The PDK used here is ASAP7 with modified .lib files: the timing, capacitance and power values were changed, while the .lef, .gds and wire RC files are unchanged. All results below are for the modified .lib, and differ from what the original PDK gives.

===== src/rtl/dump_control.sv =====
// dump_control -- sequences the squeeze/output side of a Keccak core.
// It accepts squeezed rate blocks, loads them into the output buffer,
// drains the buffer word by word over a valid/ready port, and pulses done
// once the requested number of output bits has been produced.
// Optional feature: define DUMP_CONTROL_PREFETCH_EN to capture the next
// rate block while the current one is still being drained.
module dump_control #(
   // Mode code that selects the 1088-bit rate; every other mode uses 1344.
   parameter logic [1:0] SHAKE256_MODE_VEC = 2'b11
) (
   input  logic        clk,
   input  logic        rst,
   input  logic        start,
   input  logic [31:0] output_size,
   input  logic [1:0]  operation_mode,
   input  logic        block_valid,
   output logic        block_ready,
   input  logic        output_buffer_empty,
   output logic        intermediate_buffer_we,
   output logic        output_buffer_we,
   output logic        output_buffer_shift_en,
   output logic        output_counter_load,
   output logic        output_counter_rst,
   output logic        valid_bytes_reset,
   output logic        valid_bytes_enable,
   output logic        last_output_block,
   output logic [31:0] remaining_size,
   output logic        dout_valid,
   input  logic        dout_ready,
   output logic        busy,
   output logic        done
);

   typedef enum logic [2:0] {
      IDLE       = 3'd0,
      WAIT_BLOCK = 3'd1,
      LOAD       = 3'd2,
      DRAIN      = 3'd3,
      DONE       = 3'd4
   } state_t;

   state_t      state_q, state_d;
   logic [31:0] remaining_q, remaining_d;
   logic [1:0]  mode_q, mode_d;
   logic        inter_full_q, inter_full_d;
   logic        last_q, last_d;

   // Moore outputs are registered from the next state so they change
   // cleanly on the clock edge.
   logic        busy_q;
   logic        done_q;
   logic        dout_valid_q;
   logic        load_q;

   logic [31:0] rate;
   logic        last_now;
   logic        accept;
   logic        handshake;
   logic        job_start;
   logic        ready_int;

   assign rate      = (mode_q == SHAKE256_MODE_VEC) ? 32'd1088 : 32'd1344;
   assign last_now  = (remaining_q <= rate);
   assign accept    = block_valid && ready_int;
   assign handshake = dout_valid_q && dout_ready;
   // Gated by rst so nothing toggles while the block is held in reset.
   assign job_start = rst && (state_q == IDLE) && start && (output_size != 32'd0);

`ifdef DUMP_CONTROL_PREFETCH_EN
   // While draining a non-final block the intermediate buffer is free, so
   // the next block can be captured in parallel with the drain.
   assign ready_int = ((state_q == WAIT_BLOCK) && !inter_full_q) ||
                      ((state_q == DRAIN) && !inter_full_q && !last_q);
`else
   assign ready_int = (state_q == WAIT_BLOCK) && !inter_full_q;
`endif

   // Next-state and datapath-register update logic.
   always_comb begin
      state_d      = state_q;
      remaining_d  = remaining_q;
      mode_d       = mode_q;
      inter_full_d = inter_full_q | accept;
      last_d       = last_q;
      case (state_q)
         IDLE: begin
            if (start) begin
               if (output_size != 32'd0) begin
                  remaining_d = output_size;
                  mode_d      = operation_mode;
                  state_d     = WAIT_BLOCK;
               end else begin
                  state_d = DONE;
               end
            end
         end
         WAIT_BLOCK: begin
            if (inter_full_q || accept) begin
               state_d = LOAD;
            end
         end
         LOAD: begin
            // The intermediate buffer is copied into the output buffer here.
            inter_full_d = 1'b0;
            last_d       = last_now;
            remaining_d  = last_now ? 32'd0 : (remaining_q - rate);
            state_d      = DRAIN;
         end
         DRAIN: begin
            if (handshake && output_buffer_empty) begin
               last_d = 1'b0;
               if (last_q) begin
                  state_d = DONE;
               end else begin
`ifdef DUMP_CONTROL_PREFETCH_EN
                  state_d = (inter_full_q || accept) ? LOAD : WAIT_BLOCK;
`else
                  state_d = WAIT_BLOCK;
`endif
               end
            end
         end
         DONE: begin
            state_d = IDLE;
         end
         default: begin
            state_d = IDLE;
         end
      endcase
   end

   // State, job registers and registered Moore outputs.
   always_ff @(posedge clk or negedge rst) begin
      if (!rst) begin
         state_q      <= IDLE;
         remaining_q  <= 32'd0;
         mode_q       <= 2'b00;
         inter_full_q <= 1'b0;
         last_q       <= 1'b0;
         busy_q       <= 1'b0;
         done_q       <= 1'b0;
         dout_valid_q <= 1'b0;
         load_q       <= 1'b0;
      end else begin
         state_q      <= state_d;
         remaining_q  <= remaining_d;
         mode_q       <= mode_d;
         inter_full_q <= inter_full_d;
         last_q       <= last_d;
         busy_q       <= (state_d != IDLE);
         done_q       <= (state_d == DONE);
         dout_valid_q <= (state_d == DRAIN);
         load_q       <= (state_d == LOAD);
      end
   end

   assign block_ready            = ready_int;
   assign intermediate_buffer_we = accept;
   assign output_buffer_we       = load_q;
   assign output_counter_load    = load_q;
   assign valid_bytes_enable     = load_q;
   assign output_buffer_shift_en = handshake;
   assign output_counter_rst     = job_start;
   assign valid_bytes_reset      = job_start;
   // Visible while the block is loaded and held for the whole drain.
   assign last_output_block      = (state_q == LOAD) ? last_now
                                 : ((state_q == DRAIN) && last_q);
   assign remaining_size         = remaining_q;
   assign dout_valid             = dout_valid_q;
   assign busy                   = busy_q;
   assign done                   = done_q;

endmodule


===== config.mk =====
export PLATFORM = asap7
export DESIGN_NAME = dump_control
export DESIGN_NICKNAME = d
export VERILOG_FILES = /design/src/rtl/dump_control.sv
export SDC_FILE = /design/constraint.sdc
export NUM_CORES = 1
export LEC_CHECK = 0
export BUFFER_PORTS_ARGS = -buffer_cell BUFx4_ASAP7_75t_R
export CORE_UTILIZATION = 51
export CORNER = TC
export CTS_CLUSTER_DIAMETER = 8
export DETAILED_ROUTE_END_ITERATION = 8
export PLACE_DENSITY = 0.87
export SYNTH_ARGS = -nofsm -noshare
export SYNTH_HDL_FRONTEND = slang
export SYNTH_SLANG_ARGS = --single-unit
export TC_NLDM_LIB_FILES = /design/modified/asap7sc7p5t_AO_RVT_TT_nldm_211120.lib /design/modified/asap7sc7p5t_INVBUF_RVT_TT_nldm_220122.lib /design/modified/asap7sc7p5t_OA_RVT_TT_nldm_211120.lib /design/modified/asap7sc7p5t_SIMPLE_RVT_TT_nldm_211120.lib /design/modified/asap7sc7p5t_SEQ_RVT_TT_nldm_220123.lib
export TNS_END_PERCENT = 30

===== constraint.sdc =====
# times in ps, capacitances in fF
create_clock -name clk -period 1090 [get_ports clk]
set_input_delay 218 -clock clk [delete_from_list [all_inputs] [get_ports clk]]
set_output_delay 218 -clock clk [all_outputs]
set_load 2 [all_outputs]

===== asap7_excerpts/config.mk =====
# Excerpt of asap7/config.mk
# A value set with ?= is a default, which the design's own settings replace.
export DONT_USE_CELLS          = *x1p*_ASAP7* *xp*_ASAP7*
export DONT_USE_CELLS          += SDF* ICG*
export MIN_ROUTING_LAYER       ?= M2
export MIN_CLK_ROUTING_LAYER   ?= M4
export MAX_ROUTING_LAYER       ?= M7

===== asap7_excerpts/tech.lef =====
# Excerpt of asap7/lef/asap7_tech_1x_201209.lef
LAYER M2
  TYPE ROUTING ;
  DIRECTION HORIZONTAL ;
  WIDTH 0.018 ;
  PITCH 0.045 0.036 ;
END M2
LAYER M3
  TYPE ROUTING ;
  DIRECTION VERTICAL ;
  PITCH 0.036 ;
  WIDTH 0.018 ;
END M3
LAYER M4
  TYPE ROUTING ;
  DIRECTION HORIZONTAL ;
  PITCH 0.048 ;
  WIDTH 0.024 ;
END M4
LAYER M5
  TYPE ROUTING ;
  DIRECTION VERTICAL ;
  PITCH 0.048 ;
  WIDTH 0.024 ;
END M5
LAYER M6
  TYPE ROUTING ;
  DIRECTION HORIZONTAL ;
  PITCH 0.064 ;
  WIDTH 0.032 ;
END M6
LAYER M7
  TYPE ROUTING ;
  DIRECTION VERTICAL ;
  PITCH 0.064 ;
  WIDTH 0.032 ;
  TYPE ROUTING ;
  DIRECTION VERTICAL ;
END M7
# Excerpt of asap7/lef/asap7sc7p5t_28_R_1x_220121a.lef
SITE asap7sc7p5t
  CLASS CORE ;
  SIZE 0.054 BY 0.270 ;
END asap7sc7p5t

===== asap7_excerpts/setRC.tcl =====
# Excerpt of asap7/setRC.tcl
# Resistance in kohm and capacitance in fF, per um of wire. Final timing uses extracted values instead.
set_layer_rc -layer M2 -resistance 4.62311E-02 -capacitance 1.84542E-01
set_layer_rc -layer M3 -resistance 3.63251E-02 -capacitance 1.53955E-01
set_layer_rc -layer M4 -resistance 2.03083E-02 -capacitance 1.89434E-01
set_layer_rc -layer M5 -resistance 1.93005E-02 -capacitance 1.71593E-01
set_layer_rc -layer M6 -resistance 1.18619E-02 -capacitance 1.76146E-01
set_layer_rc -layer M7 -resistance 1.25311E-02 -capacitance 1.47030E-01
set_wire_rc -signal -resistance 3.23151E-02 -capacitance 1.73323E-01
set_wire_rc -clock -resistance 5.13971E-02 -capacitance 1.44549E-01

===== asap7_excerpts/modified/cells.lib =====
/* modified .lib (not the original values) */
/* Excerpt of the modified library that the flow read. It holds, for a selection of cell families,
   the type with the most total area after synthesis of run 1. It also covers part of the worst
   setup path after layout of run 1. Some of that path's arcs have their delay table, with only the
   index points near the path's slews and loads. The other tables are samples, cut to their first
   index points. Units and nominal conditions, the same in each file, are given once. Everything
   else is left out. */
/* /design/modified/asap7sc7p5t_AO_RVT_TT_nldm_211120.lib (modified) */
library (asap7sc7p5t_AO_RVT_TT_nldm_211120) {
  delay_model : table_lookup;
  capacitive_load_unit (1,ff);
  leakage_power_unit : "1pW";
  time_unit : "1ps";
  voltage_unit : "1V";
  input_threshold_pct_fall : 50;
  input_threshold_pct_rise : 50;
  nom_voltage : 0.7;
  output_threshold_pct_fall : 50;
  output_threshold_pct_rise : 50;
  slew_lower_threshold_pct_fall : 10;
  slew_lower_threshold_pct_rise : 10;
  slew_upper_threshold_pct_fall : 90;
  slew_upper_threshold_pct_rise : 90;
  lu_table_template (delay_template_7x7_x1) {
    variable_1 : input_net_transition;
    variable_2 : total_output_net_capacitance;
  }
  power_lut_template (power_template_7x7_x1) {
    variable_1 : input_transition_time;
    variable_2 : total_output_net_capacitance;
  }
  cell (AO21x1_ASAP7_75t_R) {
    area : 0.08748;
    leakage_power () {
      value : 82.5064;
    }
    pin (Y) {
      direction : output;
      function : "(A1 * A2) + (B)";
      max_capacitance : 46.08;
      timing () {
        related_pin : "A1";
        timing_sense : positive_unate;
        timing_type : combinational;
        cell_fall (delay_template_7x7_x1) {
          index_1 ("20, 40, 80");
          index_2 ("0.72, 1.44");
          values ( \
            "33.2211, 37.3418", \
            "40.6907, 44.9517", \
            "50.8985, 55.34" \
          );
        }
      }
      timing () {
        related_pin : "A2";
        timing_sense : positive_unate;
        timing_type : combinational;
        cell_fall (delay_template_7x7_x1) {
          index_1 ("10, 20, 40");
          index_2 ("5.76, 11.52");
          values ( \
            "51.8429, 77.3792", \
            "56.0827, 81.6642", \
            "63.259, 88.7283" \
          );
        }
      }
      internal_power () {
        related_pin : "B";
        when : "(!A1 * !A2)";
        rise_power (power_template_7x7_x1) {
          index_1 ("5, 10");
          index_2 ("0.72, 1.44, 2.88");
          values ( \
            "0.114211, 0.118792, 0.122543", \
            "0.109511, 0.113833, 0.117721" \
          );
        }
      }
    }
    pin (A1) {
      direction : input;
      capacitance : 0.467061;
      rise_capacitance : 0.467061;
      fall_capacitance : 0.459882;
    }
    pin (A2) {
      direction : input;
      capacitance : 0.478817;
      rise_capacitance : 0.478817;
      fall_capacitance : 0.478472;
    }
    pin (B) {
      direction : input;
      capacitance : 0.479419;
      rise_capacitance : 0.474188;
      fall_capacitance : 0.479419;
    }
  }
}
/* /design/modified/asap7sc7p5t_INVBUF_RVT_TT_nldm_220122.lib (modified) */
library (asap7sc7p5t_INVBUF_RVT_TT_nldm_211120) {
  lu_table_template (delay_template_7x7_x1) {
    variable_1 : input_net_transition;
    variable_2 : total_output_net_capacitance;
  }
  cell (BUFx2_ASAP7_75t_R) {
    area : 0.0729;
    leakage_power () {
      value : 117.326;
    }
    pin (Y) {
      direction : output;
      function : "A";
      max_capacitance : 92.16;
    }
    pin (A) {
      direction : input;
      capacitance : 0.678534;
      rise_capacitance : 0.678534;
      fall_capacitance : 0.678472;
    }
  }
  cell (BUFx4_ASAP7_75t_R) {
    area : 0.10206;
    pin (Y) {
      direction : output;
      function : "A";
      max_capacitance : 184.32;
      timing () {
        related_pin : "A";
        timing_sense : positive_unate;
        timing_type : combinational;
        cell_fall (delay_template_7x7_x1) {
          index_1 ("20, 40, 80");
          index_2 ("2.88, 5.76");
          values ( \
            "24.8633, 27.7371", \
            "30.7402, 33.6104", \
            "40.2662, 43.3154" \
          );
        }
      }
    }
    pin (A) {
      direction : input;
      capacitance : 0.684214;
      rise_capacitance : 0.684214;
      fall_capacitance : 0.684014;
    }
  }
  cell (INVx1_ASAP7_75t_R) {
    area : 0.04374;
    leakage_power () {
      value : 40.927;
    }
    pin (Y) {
      direction : output;
      function : "!A";
      max_capacitance : 46.08;
      timing () {
        related_pin : "A";
        timing_sense : negative_unate;
        timing_type : combinational;
        cell_rise (delay_template_7x7_x1) {
          index_1 ("5, 10, 20");
          index_2 ("0.72, 1.44, 2.88");
          values ( \
            "7.73601, 11.0222, 17.4446", \
            "9.74328, 13.0098, 19.3904", \
            "12.9844, 17.1008, 23.7044" \
          );
        }
      }
    }
    pin (A) {
      direction : input;
      capacitance : 0.657124;
      rise_capacitance : 0.657124;
      fall_capacitance : 0.656826;
    }
  }
}
/* /design/modified/asap7sc7p5t_OA_RVT_TT_nldm_211120.lib (modified) */
library (asap7sc7p5t_OA_RVT_TT_nldm_211120) {
  lu_table_template (delay_template_7x7_x1) {
    variable_1 : input_net_transition;
    variable_2 : total_output_net_capacitance;
  }
  cell (OA211x2_ASAP7_75t_R) {
    area : 0.11664;
    leakage_power () {
      value : 131.51;
    }
    pin (Y) {
      direction : output;
      function : "(A1 * B * C) + (A2 * B * C)";
      max_capacitance : 92.16;
    }
    pin (A1) {
      direction : input;
      capacitance : 0.571068;
      rise_capacitance : 0.565254;
      fall_capacitance : 0.571068;
    }
    pin (A2) {
      direction : input;
      capacitance : 0.604782;
      rise_capacitance : 0.604482;
      fall_capacitance : 0.604782;
    }
    pin (B) {
      direction : input;
      capacitance : 0.46076;
      rise_capacitance : 0.46076;
      fall_capacitance : 0.453432;
    }
    pin (C) {
      direction : input;
      capacitance : 0.473211;
      rise_capacitance : 0.473211;
      fall_capacitance : 0.463152;
    }
  }
  cell (OAI21x1_ASAP7_75t_R) {
    area : 0.11664;
    pin (Y) {
      direction : output;
      function : "(!A1 * !A2) + (!B)";
      max_capacitance : 46.08;
      timing () {
        related_pin : "A2";
        timing_sense : negative_unate;
        timing_type : combinational;
        cell_fall (delay_template_7x7_x1) {
          index_1 ("160, 320");
          index_2 ("0.72, 1.44, 2.88");
          values ( \
            "19.042, 23.3531, 30.6137", \
            "23.7057, 29.658, 39.5128" \
          );
        }
      }
    }
    pin (A1) {
      direction : input;
      capacitance : 1.30151;
      rise_capacitance : 1.30151;
      fall_capacitance : 1.28355;
    }
    pin (A2) {
      direction : input;
      capacitance : 1.11442;
      rise_capacitance : 1.11442;
      fall_capacitance : 1.11433;
    }
    pin (B) {
      direction : input;
      capacitance : 1.46331;
      rise_capacitance : 1.4608;
      fall_capacitance : 1.46331;
    }
  }
}
/* /design/modified/asap7sc7p5t_SIMPLE_RVT_TT_nldm_211120.lib (modified) */
library (asap7sc7p5t_SIMPLE_RVT_TT_nldm_211120) {
  lu_table_template (delay_template_7x7_x1) {
    variable_1 : input_net_transition;
    variable_2 : total_output_net_capacitance;
  }
  power_lut_template (power_template_7x7_x1) {
    variable_1 : input_transition_time;
    variable_2 : total_output_net_capacitance;
  }
  cell (AND2x2_ASAP7_75t_R) {
    area : 0.08748;
    pin (Y) {
      direction : output;
      function : "(A * B)";
      max_capacitance : 92.16;
      timing () {
        related_pin : "A";
        timing_sense : positive_unate;
        timing_type : combinational;
        cell_fall (delay_template_7x7_x1) {
          index_1 ("80, 160");
          index_2 ("2.88, 5.76");
          values ( \
            "50.901, 57.1627", \
            "67.0089, 73.6534" \
          );
        }
      }
    }
    pin (A) {
      direction : input;
      capacitance : 0.468826;
      rise_capacitance : 0.468826;
      fall_capacitance : 0.456;
    }
    pin (B) {
      direction : input;
      capacitance : 0.510532;
      rise_capacitance : 0.510244;
      fall_capacitance : 0.510532;
    }
  }
  cell (AND3x1_ASAP7_75t_R) {
    area : 0.08748;
    leakage_power () {
      value : 56.4256;
    }
    pin (Y) {
      direction : output;
      function : "(A * B * C)";
      max_capacitance : 46.08;
      internal_power () {
        related_pin : "C";
        rise_power (power_template_7x7_x1) {
          index_1 ("5, 10");
          index_2 ("0.72, 1.44, 2.88");
          values ( \
            "0.124995, 0.130447, 0.136308", \
            "0.120884, 0.126087, 0.131983" \
          );
        }
      }
    }
    pin (A) {
      direction : input;
      capacitance : 0.572062;
      rise_capacitance : 0.571429;
      fall_capacitance : 0.572062;
    }
    pin (B) {
      direction : input;
      capacitance : 0.536425;
      rise_capacitance : 0.536425;
      fall_capacitance : 0.524868;
    }
    pin (C) {
      direction : input;
      capacitance : 0.535721;
      rise_capacitance : 0.535721;
      fall_capacitance : 0.523099;
    }
  }
  cell (FAx1_ASAP7_75t_R) {
    area : 0.20412;
    leakage_power () {
      value : 118.826;
    }
    pin (CON) {
      direction : output;
      function : "(!A * !B) + (!A * !CI) + (!B * !CI)";
      max_capacitance : 46.08;
      timing () {
        related_pin : "A";
        timing_sense : negative_unate;
        timing_type : combinational;
        cell_rise (delay_template_7x7_x1) {
          index_1 ("5, 10");
          index_2 ("0.72, 1.44");
          values ( \
            "17.4864, 22.6159", \
            "18.9429, 24.1214" \
          );
        }
      }
    }
    pin (SN) {
      direction : output;
      function : "(A * B * !CI) + (A * !B * CI) + (!A * B * CI) + (!A * !B * !CI)";
      max_capacitance : 46.08;
    }
    pin (A) {
      direction : input;
      capacitance : 1.51638;
      rise_capacitance : 1.51333;
      fall_capacitance : 1.51638;
    }
    pin (B) {
      direction : input;
      capacitance : 1.65727;
      rise_capacitance : 1.65656;
      fall_capacitance : 1.65727;
    }
    pin (CI) {
      direction : input;
      capacitance : 1.2404;
      rise_capacitance : 1.23861;
      fall_capacitance : 1.2404;
    }
  }
  cell (NAND2x1_ASAP7_75t_R) {
    area : 0.08748;
    leakage_power () {
      value : 89.4108;
    }
    pin (Y) {
      direction : output;
      function : "(!A) + (!B)";
      max_capacitance : 46.08;
      timing () {
        related_pin : "A";
        timing_sense : negative_unate;
        timing_type : combinational;
        cell_rise (delay_template_7x7_x1) {
          index_1 ("5, 10, 20");
          index_2 ("0.72, 1.44, 2.88");
          values ( \
            "10.6884, 13.7415, 19.6965", \
            "12.4553, 15.6086, 21.5437", \
            "16.2232, 19.3171, 25.3257" \
          );
        }
      }
    }
    pin (A) {
      direction : input;
      capacitance : 0.92087;
      rise_capacitance : 0.92087;
      fall_capacitance : 0.887193;
    }
    pin (B) {
      direction : input;
      capacitance : 0.921008;
      rise_capacitance : 0.919624;
      fall_capacitance : 0.921008;
    }
  }
  cell (NOR2x1_ASAP7_75t_R) {
    area : 0.08748;
    leakage_power () {
      value : 45.1345;
    }
    pin (Y) {
      direction : output;
      function : "(!A * !B)";
      max_capacitance : 46.08;
      timing () {
        related_pin : "A";
        timing_sense : negative_unate;
        timing_type : combinational;
        cell_rise (delay_template_7x7_x1) {
          index_1 ("5, 10");
          index_2 ("0.72, 1.44");
          values ( \
            "9.68598, 12.614", \
            "11.2552, 14.2064" \
          );
        }
      }
    }
    pin (A) {
      direction : input;
      capacitance : 0.821115;
      rise_capacitance : 0.790269;
      fall_capacitance : 0.821115;
    }
    pin (B) {
      direction : input;
      capacitance : 0.834088;
      rise_capacitance : 0.834088;
      fall_capacitance : 0.832062;
    }
  }
  cell (OR3x1_ASAP7_75t_R) {
    area : 0.08748;
    leakage_power () {
      value : 58.284;
    }
    pin (Y) {
      direction : output;
      function : "(A) + (B) + (C)";
      max_capacitance : 46.08;
      timing () {
        related_pin : "A";
        timing_sense : positive_unate;
        timing_type : combinational;
        cell_rise (delay_template_7x7_x1) {
          index_1 ("5, 10");
          index_2 ("0.72, 1.44");
          values ( \
            "11.442, 14.0739", \
            "12.8831, 15.51" \
          );
        }
      }
    }
    pin (A) {
      direction : input;
      capacitance : 0.573764;
      rise_capacitance : 0.573764;
      fall_capacitance : 0.57173;
    }
    pin (B) {
      direction : input;
      capacitance : 0.53647;
      rise_capacitance : 0.525491;
      fall_capacitance : 0.53647;
    }
    pin (C) {
      direction : input;
      capacitance : 0.536748;
      rise_capacitance : 0.524744;
      fall_capacitance : 0.536748;
    }
  }
  cell (TIEHIx1_ASAP7_75t_R) {
    area : 0.04374;
    leakage_power () {
      value : 0.815455;
    }
    pin (H) {
      direction : output;
      function : "1";
    }
  }
  cell (XNOR2x2_ASAP7_75t_R) {
    area : 0.16038;
    leakage_power () {
      value : 158.48;
    }
    pin (Y) {
      direction : output;
      function : "(A * B) + (!A * !B)";
      max_capacitance : 92.16;
      timing () {
        related_pin : "A";
        timing_sense : positive_unate;
        timing_type : combinational;
        when : "B";
        cell_rise (delay_template_7x7_x1) {
          index_1 ("5, 10, 20");
          index_2 ("1.44, 2.88, 5.76");
          values ( \
            "16.5346, 19.3251, 24.1172", \
            "17.4064, 20.1965, 24.9896", \
            "19.1039, 21.8848, 26.66" \
          );
        }
      }
    }
    pin (A) {
      direction : input;
      capacitance : 0.807304;
      rise_capacitance : 0.803766;
      fall_capacitance : 0.807304;
    }
    pin (B) {
      direction : input;
      capacitance : 0.780489;
      rise_capacitance : 0.780489;
      fall_capacitance : 0.693689;
    }
  }
}
/* /design/modified/asap7sc7p5t_SEQ_RVT_TT_nldm_220123.lib (modified) */
library (asap7sc7p5t_SEQ_RVT_TT_nldm_220123) {
  lu_table_template (delay_template_7x7) {
    variable_1 : input_net_transition;
    variable_2 : total_output_net_capacitance;
  }
  power_lut_template (passive_power_template_7x1) {
    variable_1 : input_transition_time;
  }
  cell (DFFASRHQNx1_ASAP7_75t_R) {
    area : 0.37908;
    leakage_power () {
      value : 150.049;
    }
    pin (QN) {
      direction : output;
      function : "IQN";
      max_capacitance : 46.08;
      timing () {
        related_pin : "CLK";
        timing_sense : non_unate;
        timing_type : rising_edge;
        cell_fall (delay_template_7x7) {
          index_1 ("20, 40");
          index_2 ("1.44, 2.88, 5.76");
          values ( \
            "69.5386, 79.5368, 94.3115", \
            "75.7701, 85.7713, 100.55" \
          );
        }
      }
    }
    pin (CLK) {
      direction : input;
      capacitance : 0.509189;
      rise_capacitance : 0.509189;
      fall_capacitance : 0.507206;
      internal_power () {
        when : "(!D * !RESETN * !SETN * !QN)";
        rise_power (passive_power_template_7x1) {
          index_1 ("5, 10");
          values ( \
            "0.448584, 0.443701" \
          );
        }
      }
    }
    pin (D) {
      direction : input;
      capacitance : 0.617847;
      rise_capacitance : 0.617847;
      fall_capacitance : 0.614631;
    }
    pin (RESETN) {
      direction : input;
      capacitance : 0.813769;
      rise_capacitance : 0.813769;
      fall_capacitance : 0.811056;
    }
    pin (SETN) {
      direction : input;
      capacitance : 1.1874;
      rise_capacitance : 1.18496;
      fall_capacitance : 1.1874;
    }
    ff (IQN,IQNN) {
      clear : "!SETN";
      clocked_on : "CLK";
      next_state : "!D";
      preset : "!RESETN";
    }
  }
}

The following results are with the modified .lib, not the original.
[The excerpt's cells in the synthesized netlist of run 1]
Cells by type
  DFFASRHQNx1: number 42, total area 15.921 um^2
  AND3x1: number 27, total area 2.362 um^2
  AO21x1: number 26, total area 2.274 um^2
  BUFx2: number 28, total area 2.041 um^2
  INVx1: number 46, total area 2.012 um^2
  AND2x2: number 18, total area 1.575 um^2
  OA211x2: number 11, total area 1.283 um^2
  XNOR2x2: number 8, total area 1.283 um^2
  OR3x1: number 11, total area 0.962 um^2
  NOR2x1: number 8, total area 0.700 um^2
  OAI21x1: number 5, total area 0.583 um^2
  NAND2x1: number 3, total area 0.262 um^2
  FAx1: number 1, total area 0.204 um^2
  TIEHIx1: number 1, total area 0.044 um^2
  other types (22): number 85, total area 10.716 um^2
  all cells: number 320, total area 42.224 um^2

[Slew, load and delay along the final worst setup path of run 1]
With extracted wires. A load is pins plus wire; the timer also models wire resistance, so a delay can differ from the table's value at that load.
Launch
  path kind: reg-to-output
  clock arrival at the launching flip-flop: 45.9 ps
Arcs
  DFFASRHQNx1: timing arc CLK to QN, transitions rise to fall, wire delay to the input 0.0 ps, slew at the input 36.1 ps, fanout 6, load 5.45 fF, cell delay 97.4 ps, arrival at the output 143.2 ps
  AO21x1: timing arc A1 to Y, transitions fall to fall, wire delay to the input 0.7 ps, slew at the input 62.3 ps, fanout 1, load 0.55 fF, cell delay 45.4 ps, arrival at the output 189.3 ps
  AO21x1: timing arc A2 to Y, transitions fall to fall, wire delay to the input 0.0 ps, slew at the input 13.6 ps, fanout 12, load 7.94 fF, cell delay 61.6 ps, arrival at the output 250.9 ps
  AND2x2: timing arc A to Y, transitions fall to fall, wire delay to the input 1.9 ps, slew at the input 83.7 ps, fanout 5, load 4.92 fF, cell delay 55.8 ps, arrival at the output 308.6 ps
  OAI21x1: timing arc A1 to Y, transitions fall to rise, wire delay to the input 0.8 ps, slew at the input 27.4 ps, fanout 27, load 21.51 fF, cell delay 81.1 ps, arrival at the output 390.4 ps
  OAI21x1: timing arc A2 to Y, transitions rise to fall, wire delay to the input 3.2 ps, slew at the input 168.3 ps, fanout 1, load 0.99 fF, cell delay 20.9 ps, arrival at the output 414.6 ps
  BUFx4: timing arc A to Y, transitions fall to fall, wire delay to the input 0.1 ps, slew at the input 28.7 ps, fanout 1, load 2.15 fF, cell delay 26.7 ps, arrival at the output 441.3 ps
End of the path
  arrival time: 441.5 ps
  data required time: 872.0 ps
  path slack: 430.5 ps

The following results are with the modified .lib, not the original.
==> results.md, run 1 <==
- Filler Cells Inserted: 432
- Final worst-path setup slack: 430 ps
- Master cell of the clock root buffer: BUFx2_ASAP7_75t_R
- Period utilisation layout: 60.5%
- Insertion delay of the later-clocked pin in the worst-skew pair: 47 ps
- Top fanout value on the critical path: 27
- First-iteration detailed-routing DRC count: roughly 130
- Most common cell after layout, fill and taps aside: BUFx4_ASAP7_75t_R
- Fraction of layout cells with a size suffix above 1: 34.8%
- Max Cap Violations: 0
- Initial Utilization: a little over half
- Most frequent cells in the layout: BUFx4_ASAP7_75t_R, INVx1_ASAP7_75t_R, DFFASRHQNx1_ASAP7_75t_R, TIEHIx1_ASAP7_75t_R, AND3x1_ASAP7_75t_R
- Buffers inserted during post-CTS setup optimization: 0
- Overall via count from detail_route: 3,614
- Actual slew at the worst max-slew pin: around 250 ps
- Avg Cell Area, Syn: 0.132 sq um
- RSZ-0062 raised after global routing: false
- Cell Area, Synth: 42.2 sq um
- Std-Cell Rows: 33
- Post-Place Setup Slack: approximately 440 ps
- Clock-pin slew reported for the worst setup and hold paths after clock tree synthesis: 36 ps
- Achievable clock frequency: 1520 MHz
- Count of endpoints failing setup in the final report: 0
- First-pass DRT Iterations: 4
- Post_cts resized: 0
- Estimated wirelength of the detail-placed design: 742 microns
- Final number of max-transition violations: 0
- Longest Clk Path Bufs: 2
- Most used routing layer in global routing: M2
- Final routed wirelength across all metal layers: 980 microns
- Reg2reg start: state_q[1]
- Time the worst path needs with I/O delays and setup: 660 ps
- H-Tree Level Count: 2
- Launching element of the worst setup path: remaining_size[6]
- Area inside the core boundary: 80.8 sq um
- Hold Fails Final Rpt: 0
- Overflow left after global routing: 0
- Clock Skews: 5.88 ps
- Count of boundary I/O pins: 84
- Global-route wire length before repair: 1540 microns
- Number of diodes: 0
- Grt M2 use: 21.0%
- Number of synthesized register bits: 42
- CTS buffer count: 5
- M4 Track Usage GR: between 2 and 3%
- Status: finished, final reports clean
- Die footprint: 123 sq um
- Relative slew margins: 20.6%
- Clock sink count: 42
- Area added between synthesis and finish: 25.1%
- Gate Count Post-Synth: 320
- Area of combinational cells with multiple inputs: 22.0 sq um
- Total leakage power: 26.4 nW
- Chip width: between 10 and 15 microns
- GR M3 Demand/Resource: 19.8%
- Register area share after synthesis: approximately 38%
- Pin count of the biggest net entering global routing: 44
- Peak VDD IR: between 2 and 2.5 mV
- Weighted congestion reported at the end of routability-driven placement: 0.579
- Routed wire length per instance: 2.01 microns
- Number of different library cells in the post-synthesis netlist: 36
- CP Class: reg -> out
- PD cells: 7740 nW/um^2
- Category of the worst setup path launch point: flop
- Worst Hold Launch: last_q
- Arrival time at the worst endpoint: 442 ps
- FF/Latch Area: 15.9 sq um
- CTS tree: done
- Tot GR Track Use: a little under a tenth
- Critical Path Sink Type: output port
- Mean number of vias per cell: 7.41
- Pwr Total: between 400 and 500 uW
- Net count of the finished layout: 462
- Type of the tightest min-delay check: reg -> reg
- Number of global-route vias before repair: between 3,000 and 4,000
- Top_reg_cell synth: DFFASRHQNx1_ASAP7_75t_R
- Remaining design rule violation count: 0
- Ys Warns: 1
- Remaining antenna violation count: 0
- Floorplan die height: 11.1 microns
- Share of synthesized flip-flops with an asynchronous set or reset: 100%
- Data required time at the worst endpoint: 872 ps
- Port Buffer Count: 83
- Total Negative Setup Slacks: 0 ps
- Hold Buf Count CTS: 0
==> path summary, 6_finish.rpt <==
check                                endpoint  cells past startpoint  slack (ps)
min reg2reg                            last_q                      1          69
max                         last_output_block                      6         430
min in group asynchronous  remaining_size[26]                      1         171
min                                    last_q                      1          69
max reg2reg                remaining_size[17]                      4         615
max in group asynchronous   remaining_size[9]                      1         884
==> through the flow <==
stage | hold slack [ps] | instances | area, sq um | util [%]
after floorplan | 65.4 | 361 | 44.0 | -
after global placement | 69.8 | 480 | 52.1 | 64.5
after detailed placement | 69.7 | 480 | 52.1 | 64.5
after CTS | 68.4 | 488 | 52.8 | 65.3
after global routing | 70.4 | 488 | 52.8 | 65.3
final | 69.0 | 488 | 52.8 | 65.3
==> registers in the layout, indices dropped and copies added, names as in the netlist <==
name,count
state_q,2
last_q,1
done,1
inter_full_q,1
remaining_size,32
mode_q,2
busy,1
dout_valid,1
output_buffer_we,1
==> cells in the mapped netlist (3+ instances only) <==
cell	n	share of area (%)
AND2x2_ASAP7_75t_R	18	3.7
AND3x1_ASAP7_75t_R	27	5.6
AND4x1_ASAP7_75t_R	18	4.4
AND5x1_ASAP7_75t_R	5	1.4
AND5x2_ASAP7_75t_R	3	2.1
AO21x1_ASAP7_75t_R	26	5.4
AO221x1_ASAP7_75t_R	10	3.5
AO32x1_ASAP7_75t_R	3	0.83
AOI21x1_ASAP7_75t_R	9	2.5
AOI22x1_ASAP7_75t_R	3	1.0
BUFx2_ASAP7_75t_R	28	4.8
DFFASRHQNx1_ASAP7_75t_R	42	38
INVx1_ASAP7_75t_R	46	4.8
NAND2x1_ASAP7_75t_R	3	0.62
NOR2x1_ASAP7_75t_R	8	1.7
OA211x2_ASAP7_75t_R	11	3.0
OA21x2_ASAP7_75t_R	7	1.7
OAI21x1_ASAP7_75t_R	5	1.4
OR3x1_ASAP7_75t_R	11	2.3
OR4x1_ASAP7_75t_R	9	2.2
OR5x1_ASAP7_75t_R	4	1.1
XNOR2x2_ASAP7_75t_R	8	3.0
==> cells by family (layout without fill, tap and decap cells) <==
family          count (synthesis)  count (layout)  share of synthesized area (%)
fa+ha+maj                       2               2                          0.794
flops                          42              42                           37.7
simple gates                  109             109                           25.7
buf+inv                        76             137                           10.2
compound gates                 82              82                           22.5
xor+xnor                        8               8                           3.04
other cells                     1              42                          0.104
==> area by class of cell <==
cell class / instances / share of cell area, %
Clock inverter: 2 / 0.276
Tap cell: 66 / 3.64
Timing Repair Buffer: 83 / 16.0
Clock buffer: 6 / 1.02
Multi-Input combinational cell: 201 / 41.6
Inverter: 46 / 3.81
Sequential cell: 42 / 30.1
Tie cell: 42 / 3.48
==> metal layers <==
layer / up-vias / wire (microns)
M1: 1300 / -
M4: 56 / 123
M7: - / 0
M5: 0 / 46
M6: 0 / 0
M3: 332 / 488
M2: 1926 / 321
==> report_power, final <==
part           internal (mW)  switching [mW]  total, mW
clock                 0.0127          0.0172     0.0299
combinational          0.140          0.0901      0.230
sequential             0.123          0.0261      0.149
total                  0.275           0.133      0.409
==> critical path: stages (launching register included) <==
cell and delay (ps):
DFFASRHQNx1_ASAP7_75t_R 97, AO21x1_ASAP7_75t_R 45, AO21x1_ASAP7_75t_R 62, AND2x2_ASAP7_75t_R 56
OAI21x1_ASAP7_75t_R 81, OAI21x1_ASAP7_75t_R 21, BUFx4_ASAP7_75t_R 27
Note: power is estimated with default switching activity, not from simulation.
==> inputs of run 2 (changes only) <==
==> constraint.sdc (replaced) <==
# times in ps, capacitances in fF
create_clock -name clk -period 677 [get_ports clk]
set_input_delay 135.4 -clock clk [delete_from_list [all_inputs] [get_ports clk]]
set_output_delay 135.4 -clock clk [all_outputs]
set_load 2 [all_outputs]
The following results are with the modified .lib, not the original.
==> results.md, run 2 (same netlist as run 1, synthesis figures left out) <==
- Area inside the core boundary: 80.8 sq um (unchanged)
- Die footprint: 123 sq um (unchanged)
- Number of diodes: 0 (unchanged)
- Switching part of the total power: 33.1% (was 32.6%)
- Actual slew at the worst max-slew pin: 225 ps (was 254 ps)
- Status: finished, final reports clean (unchanged)
- Remaining antenna violation count: 0 (unchanged)
- Final number of max-transition violations: 0 (unchanged)
- Overall via count from detail_route: 3,577 (was 3,614)
- Clock Skews: 5.84 ps (was 5.88 ps)
- Longest Clk Path Bufs: 2 (unchanged)
- Routed wire length per instance: 2.04 microns (was 2.01 microns)
- Master cell of the clock root buffer: BUFx2_ASAP7_75t_R (unchanged)
- CP Class: reg -> out (unchanged)
- Net count of the finished layout: 464 (was 462)
- Buffers inserted during post-CTS setup optimization: 0 (unchanged)
- Final routed wirelength across all metal layers: 998 microns (was 980 microns)
- Hold Worst Slack: 67.5 ps (was 69.0 ps)
- Most common cell after layout, fill and taps aside: BUFx4_ASAP7_75t_R (unchanged)
- Share of power burned in combinational logic: 56.9% (was 56.2%)
- Mean number of vias per cell: 7.30 (was 7.41)
- Time the worst path needs with I/O delays and setup: between 500 and 600 ps
- Reported net switching power: 216 uW (was 133 uW)
- Number of global-route vias before repair: 3,275 (was 3,331)
- Initial Utilization: 52.2% (unchanged)
- Flip-flop count of the largest register after layout: 32 (unchanged)
- Achievable clock frequency: 1980 MHz
- H-Tree Level Count: 2 (unchanged)
- Tot GR Track Use: 9.84% (was 9.59%)
- Chip width: 11.1 microns (unchanged)
- Hold Buf Count CTS: 0 (unchanged)
- Data required time at the worst endpoint: 542 ps (was 872 ps)
- Type of the tightest min-delay check: reg -> reg (unchanged)
- Category of the worst setup path launch point: flop (unchanged)
- Period utilisation layout: 74.7%
- First-pass DRT Iterations: 4 (unchanged)
- Critical Path Sink Type: output port (unchanged)
- Floorplan die height: 11.1 microns (unchanged)
- CTS buffer count: 5 (unchanged)
- Relative slew margins: 29.7% (was 20.6%)
- Global-route wire length before repair: 1580 microns (was 1540 microns)
- Power Internal: 437 uW (was 275 uW)
- Estimated wirelength of the detail-placed design: 752 microns (was 742 microns)
- CTS tree: done (unchanged)
- Clock sink count: 42 (unchanged)
- Total leakage power: 26.5 nW (was 26.4 nW)
- Arrival time at the worst endpoint: 370 ps (was 442 ps)
- PD cells: 12,300 nW/um^2 (was 7740 nW/um^2)
- RSZ-0062 raised after global routing: false (unchanged)
- Peak VDD IR: 2.97 mV (was 2.09 mV)
- Insertion delay of the later-clocked pin in the worst-skew pair: 47 ps (about the same)
- Share of power burned in registers: 36.8% (was 36.5%)
- Std-Cell Rows: 33 (unchanged)
- Area added between synthesis and finish: 25.2% (was 25.1%)
- Post_cts resized: 0 (unchanged)
- Hold Fails Final Rpt: 0 (unchanged)
- Total Negative Setup Slacks: 0 ps (unchanged)
- Most frequent cells in the layout: BUFx4_ASAP7_75t_R, INVx1_ASAP7_75t_R, DFFASRHQNx1_ASAP7_75t_R, TIEHIx1_ASAP7_75t_R, AND3x1_ASAP7_75t_R (unchanged)
- First-iteration detailed-routing DRC count: 147 (was 127)
- Count of endpoints failing setup in the final report: 0 (unchanged)
- Port Buffer Count: 83 (unchanged)
- Fraction of layout cells with a size suffix above 1: 34.9% (was 34.8%)
- Max Cap Violations: 0 (unchanged)
- Weighted congestion reported at the end of routability-driven placement: 0.561 (was 0.579)
- Overflow left after global routing: 0 (unchanged)
- Pin count of the biggest net entering global routing: 44 (unchanged)
- Top fanout value on the critical path: 7 (was 27)
- Clk pwr share: 6.3% (was 7.3%)
- Remaining design rule violation count: 0 (unchanged)
- Count of boundary I/O pins: 84 (unchanged)
- Clock-pin slew reported for the worst setup and hold paths after clock tree synthesis: 36 ps (about the same)
==> run 2: cell types whose count changed in the layout (fill, tap and decap cells not counted), sizes merged <==
cell / previous run / this run
INV: 48 / 49
BUF: 89 / 90
==> run 2: worst max-delay path, cell delays in order, from the launching register on <==
cell,delay [ps]
DFFASRHQNx1_ASAP7_75t_R,99
AND5x2_ASAP7_75t_R,61
AND5x2_ASAP7_75t_R,54
AND5x2_ASAP7_75t_R,52
OAI21x1_ASAP7_75t_R,16
OAI21x1_ASAP7_75t_R,13
BUFx4_ASAP7_75t_R,26
==> run 2: routing by layer <==
metal | vias up | share of wire (%) | track usage (%) | wire length (microns)
M1 | 1304 | - | - | -
M2 | 1910 | 34 | 22.1 | 338
M3 | 298 | 49 | 19.3 | 487
M4 | 65 | 12 | 3.22 | 119
M5 | 0 | 5.3 | 3.62 | 53
M6 | 0 | 0 | 0 | 0
M7 | - | 0 | 0 | 0
==> run 2: metrics by stage <==
step	instances	setup WS, ps	total power, mW	utilization (%)	cell area [sq um]
floorplan	361	223	0.531	-	44.0
CTS	490	174	0.651	65.4	52.9
finish	490	171	0.653	65.4	52.9
detailed placement	482	189	0.614	64.7	52.3
global placement	482	192	0.609	64.7	52.3
global route	490	165	0.669	65.4	52.9
==> run 2: worst paths after layout <==
kind | end | slack, ps | from | cells past startpoint
max | last_output_block | 171 | remaining_size[16] | 6
min | last_q | 67 | last_q | 1
max reg2reg | remaining_size[25] | 252 | remaining_size[6] | 7
min reg2reg | last_q | 67 | last_q | 1
max in group asynchronous | remaining_size[29] | 554 | rst | 1
min in group asynchronous | remaining_size[16] | 85 | rst | 1
==> run 2: layout make-up <==
| type | instances | area (sq um) |
|---|---|---|
| fill | 431 | 27.9 |
| multi-input combinational | 201 | 22.0 |
| sequential | 42 | 15.9 |
| timing repair buffer | 85 | 8.65 |
| inverter | 46 | 2.01 |
| tap | 66 | 1.92 |
| tie | 42 | 1.84 |
| clock buffer | 5 | 0.365 |
| clock inverter | 3 | 0.204 |
==> run 2: power groups by stage <==
stage | clock network, mW | registers, mW | logic, mW
after detailed placement | 0 | 0.244 | 0.370
after CTS | 0.0410 | 0.240 | 0.371
after floorplan | 0 | 0.237 | 0.294
after global placement | 0 | 0.243 | 0.366
after global routing | 0.0429 | 0.242 | 0.384
final | 0.0412 | 0.240 | 0.371
==> inputs of run 3 (changes only) <==
==> constraint.sdc (replaced) <==
# times in ps, capacitances in fF
create_clock -name clk -period 510 [get_ports clk]
set_input_delay 102 -clock clk [delete_from_list [all_inputs] [get_ports clk]]
set_output_delay 102 -clock clk [all_outputs]
set_load 2 [all_outputs]
The following results are with the modified .lib, not the original.
==> results.md, run 3 (same netlist as run 1, synthesis figures left out) <==
- Status: finished, final reports clean (unchanged)
- Post_cts resized: 0 (unchanged)
- Number of global-route vias before repair: 3,417 (was 3,275)
- Global-route wire length before repair: 1600 microns (was 1580 microns)
- Clock-pin slew reported for the worst setup and hold paths after clock tree synthesis: 32 ps (was 36 ps)
- CP cell instances: AND5x2, AND5x2, AND5x2, OAI21x1, OAI21x1, BUFx4 (unchanged)
- Relative slew margins: 63.2% (was 29.7%)
- Net count of the finished layout: 467 (was 464)
- Weighted congestion reported at the end of routability-driven placement: 0.574 (was 0.561)
- Mean number of vias per cell: 7.35 (was 7.30)
- CTS tree: done (unchanged)
- Period utilisation layout: between 90% and 100%
- Post-Place Setup Slack: 71.2 ps (was 189 ps)
- Port Buffer Count: 83 (unchanged)
- Final worst-path setup slack: 44.7 ps (was 171 ps)
- Flip-flop count of the largest register after layout: 32 (unchanged)
- Area inside the core boundary: 80.8 sq um (unchanged)
- Longest Clk Path Bufs: 2 (unchanged)
- Total Negative Setup Slacks: 0 ps (unchanged)
- Final number of max-transition violations: 0 (unchanged)
- Top fanout value on the critical path: 7 (unchanged)
- Filler Cells Inserted: 458 (was 431)
- Overflow left after global routing: 0 (unchanged)
- Overall via count from detail_route: 3,618 (was 3,577)
- Most frequent cells in the layout: BUFx4_ASAP7_75t_R, INVx1_ASAP7_75t_R, DFFASRHQNx1_ASAP7_75t_R, TIEHIx1_ASAP7_75t_R, AND3x1_ASAP7_75t_R (unchanged)
- CP Class: reg -> out (unchanged)
- Final routed wirelength across all metal layers: 988 microns (was 998 microns)
- Hold Fails Final Rpt: 0 (unchanged)
- Count of boundary I/O pins: 84 (unchanged)
- Category of the worst setup path launch point: flop (unchanged)
- Library cell contributing the largest single delay on the critical path: DFFASRHQNx1_ASAP7_75t_R (unchanged)
- Tot GR Track Use: 9.93% (was 9.84%)
- Floorplan die height: 11.1 microns (unchanged)
- Master cell of the clock root buffer: BUFx2_ASAP7_75t_R (unchanged)
- Hold Buf Count CTS: 0 (unchanged)
- First-iteration detailed-routing DRC count: 144 (was 147)
- Remaining antenna violation count: 0 (unchanged)
- Buffers inserted during post-CTS setup optimization: 0 (unchanged)
- Actual slew at the worst max-slew pin: 118 ps (was 225 ps)
- Area post-placement: 52.6 sq um (was 52.3 sq um)
- Peak VDD IR: 3.81 mV (was 2.97 mV)
- Achievable clock frequency: approximately 2100 MHz
- Chip width: 11.1 microns (unchanged)
- Clock sink count: 42 (unchanged)
- Arrival time at the worst endpoint: 363 ps (was 370 ps)
- Post-route design area: 53.2 sq um (was 52.9 sq um)
- Die footprint: 123 sq um (unchanged)
- Time the worst path needs with I/O delays and setup: between 400 and 500 ps
- Number of diodes: 0 (unchanged)
- H-Tree Level Count: 2 (unchanged)
- Area added between synthesis and finish: 26.0% (was 25.2%)
- Insertion delay of the later-clocked pin in the worst-skew pair: 45 ps (was 47 ps)
- Delay of the slowest critical-path stage: 98 ps (was 99 ps)
- First-pass DRT Iterations: 4 (unchanged)
- Type of the tightest min-delay check: in -> async (was reg -> reg)
- Most common cell on crit path: AND5x2_ASAP7_75t_R (unchanged)
- Critical Path Sink Type: output port (unchanged)
- CTS buffer count: 5 (unchanged)
- Initial Utilization: 52.2% (unchanged)
- Fraction of layout cells with a size suffix above 1: 35.4% (was 34.9%)
- Pin count of the biggest net entering global routing: 44 (unchanged)
- Estimated wirelength of the detail-placed design: 758 microns (was 752 microns)
- RSZ-0062 raised after global routing: false (unchanged)
- PD cells: 16,500 nW/um^2 (was 12,300 nW/um^2)
- Total leakage power: 26.9 nW (was 26.5 nW)
- Remaining design rule violation count: 0 (unchanged)
- Data required time at the worst endpoint: 408 ps (was 542 ps)
- Max Cap Violations: 0 (unchanged)
- Clock Skews: 5.72 ps (was 5.84 ps)
- FF/Latch Area: 15.9 sq um (unchanged)
- Routed wire length per instance: 2.01 microns (was 2.04 microns)
- Count of endpoints failing setup in the final report: 0 (unchanged)
- Most common cell after layout, fill and taps aside: BUFx4_ASAP7_75t_R (unchanged)
- Std-Cell Rows: 33 (unchanged)
- Area of combinational cells with multiple inputs: 22.0 sq um (unchanged)
-- run 3: cell count changes in the layout (fill, tap and decap cells not counted), sizes merged --
| cell | change |
|---|---|
| BUF | +4 |
| INV | -2 |
-- run 3: final cells by class --
type | instances | area share (%)
clock buffer | 6 | 1.01
multi-input combinational | 201 | 41.3
sequential | 42 | 29.9
inverter | 46 | 3.78
tap | 66 | 3.62
timing repair buffer | 88 | 16.7
clock inverter | 1 | 0.137
tie | 42 | 3.45
-- run 3: where the power goes --
group	internal (mW)	total (mW)	leakage, nW	switching (mW)
registers	0.263	0.320	3.72	0.0566
logic	0.303	0.498	22.7	0.195
clock network	0.0262	0.0600	0.560	0.0338
-- run 3: worst max-delay path: cells and delay by family, from the launching register on --
family | cells | cell delay [ps]
AOI/OAI and AO/OA | 2 | 28
DFF | 1 | 98
buffers and inverters | 1 | 23
and+or+nand+nor | 3 | 168
-- run 3: path summary, 6_finish.rpt --
check	to	cells after the start	start	slack [ps]
max	last_output_block	6	remaining_size[16]	45
min	remaining_size[27]	1	rst	52
max reg2reg	remaining_size[17]	7	remaining_size[16]	86
min reg2reg	last_q	1	last_q	67
max in group asynchronous	remaining_size[30]	1	rst	416
min in group clk	last_q	1	last_q	67
-- run 3: stage by stage --
stage          hold slack [ps]  std cells  util (%)  total power, mW
3_3_place_gp              69.1        485      65.0            0.814
6_report                  51.9        492      65.8            0.878
2_1_floorplan             65.4        361         -            0.705
5_1_grt                   53.0        492      65.8            0.901
3_5_place_dp              69.3        485      65.0            0.821
4_1_cts                   59.3        492      65.8            0.877
-- run 3: layer usage --
| metal | GRT usage [%] | up-vias | wire length, microns |
|---|---|---|---|
| M3 | 20.0 | 345 | 482 |
| M6 | 0 | 0 | 0 |
| M4 | 3.38 | 63 | 123 |
| M7 | 0 | - | 0 |
| M5 | 3.17 | 0 | 49 |
| M2 | 21.9 | 1901 | 332 |
| M1 | - | 1309 | - |
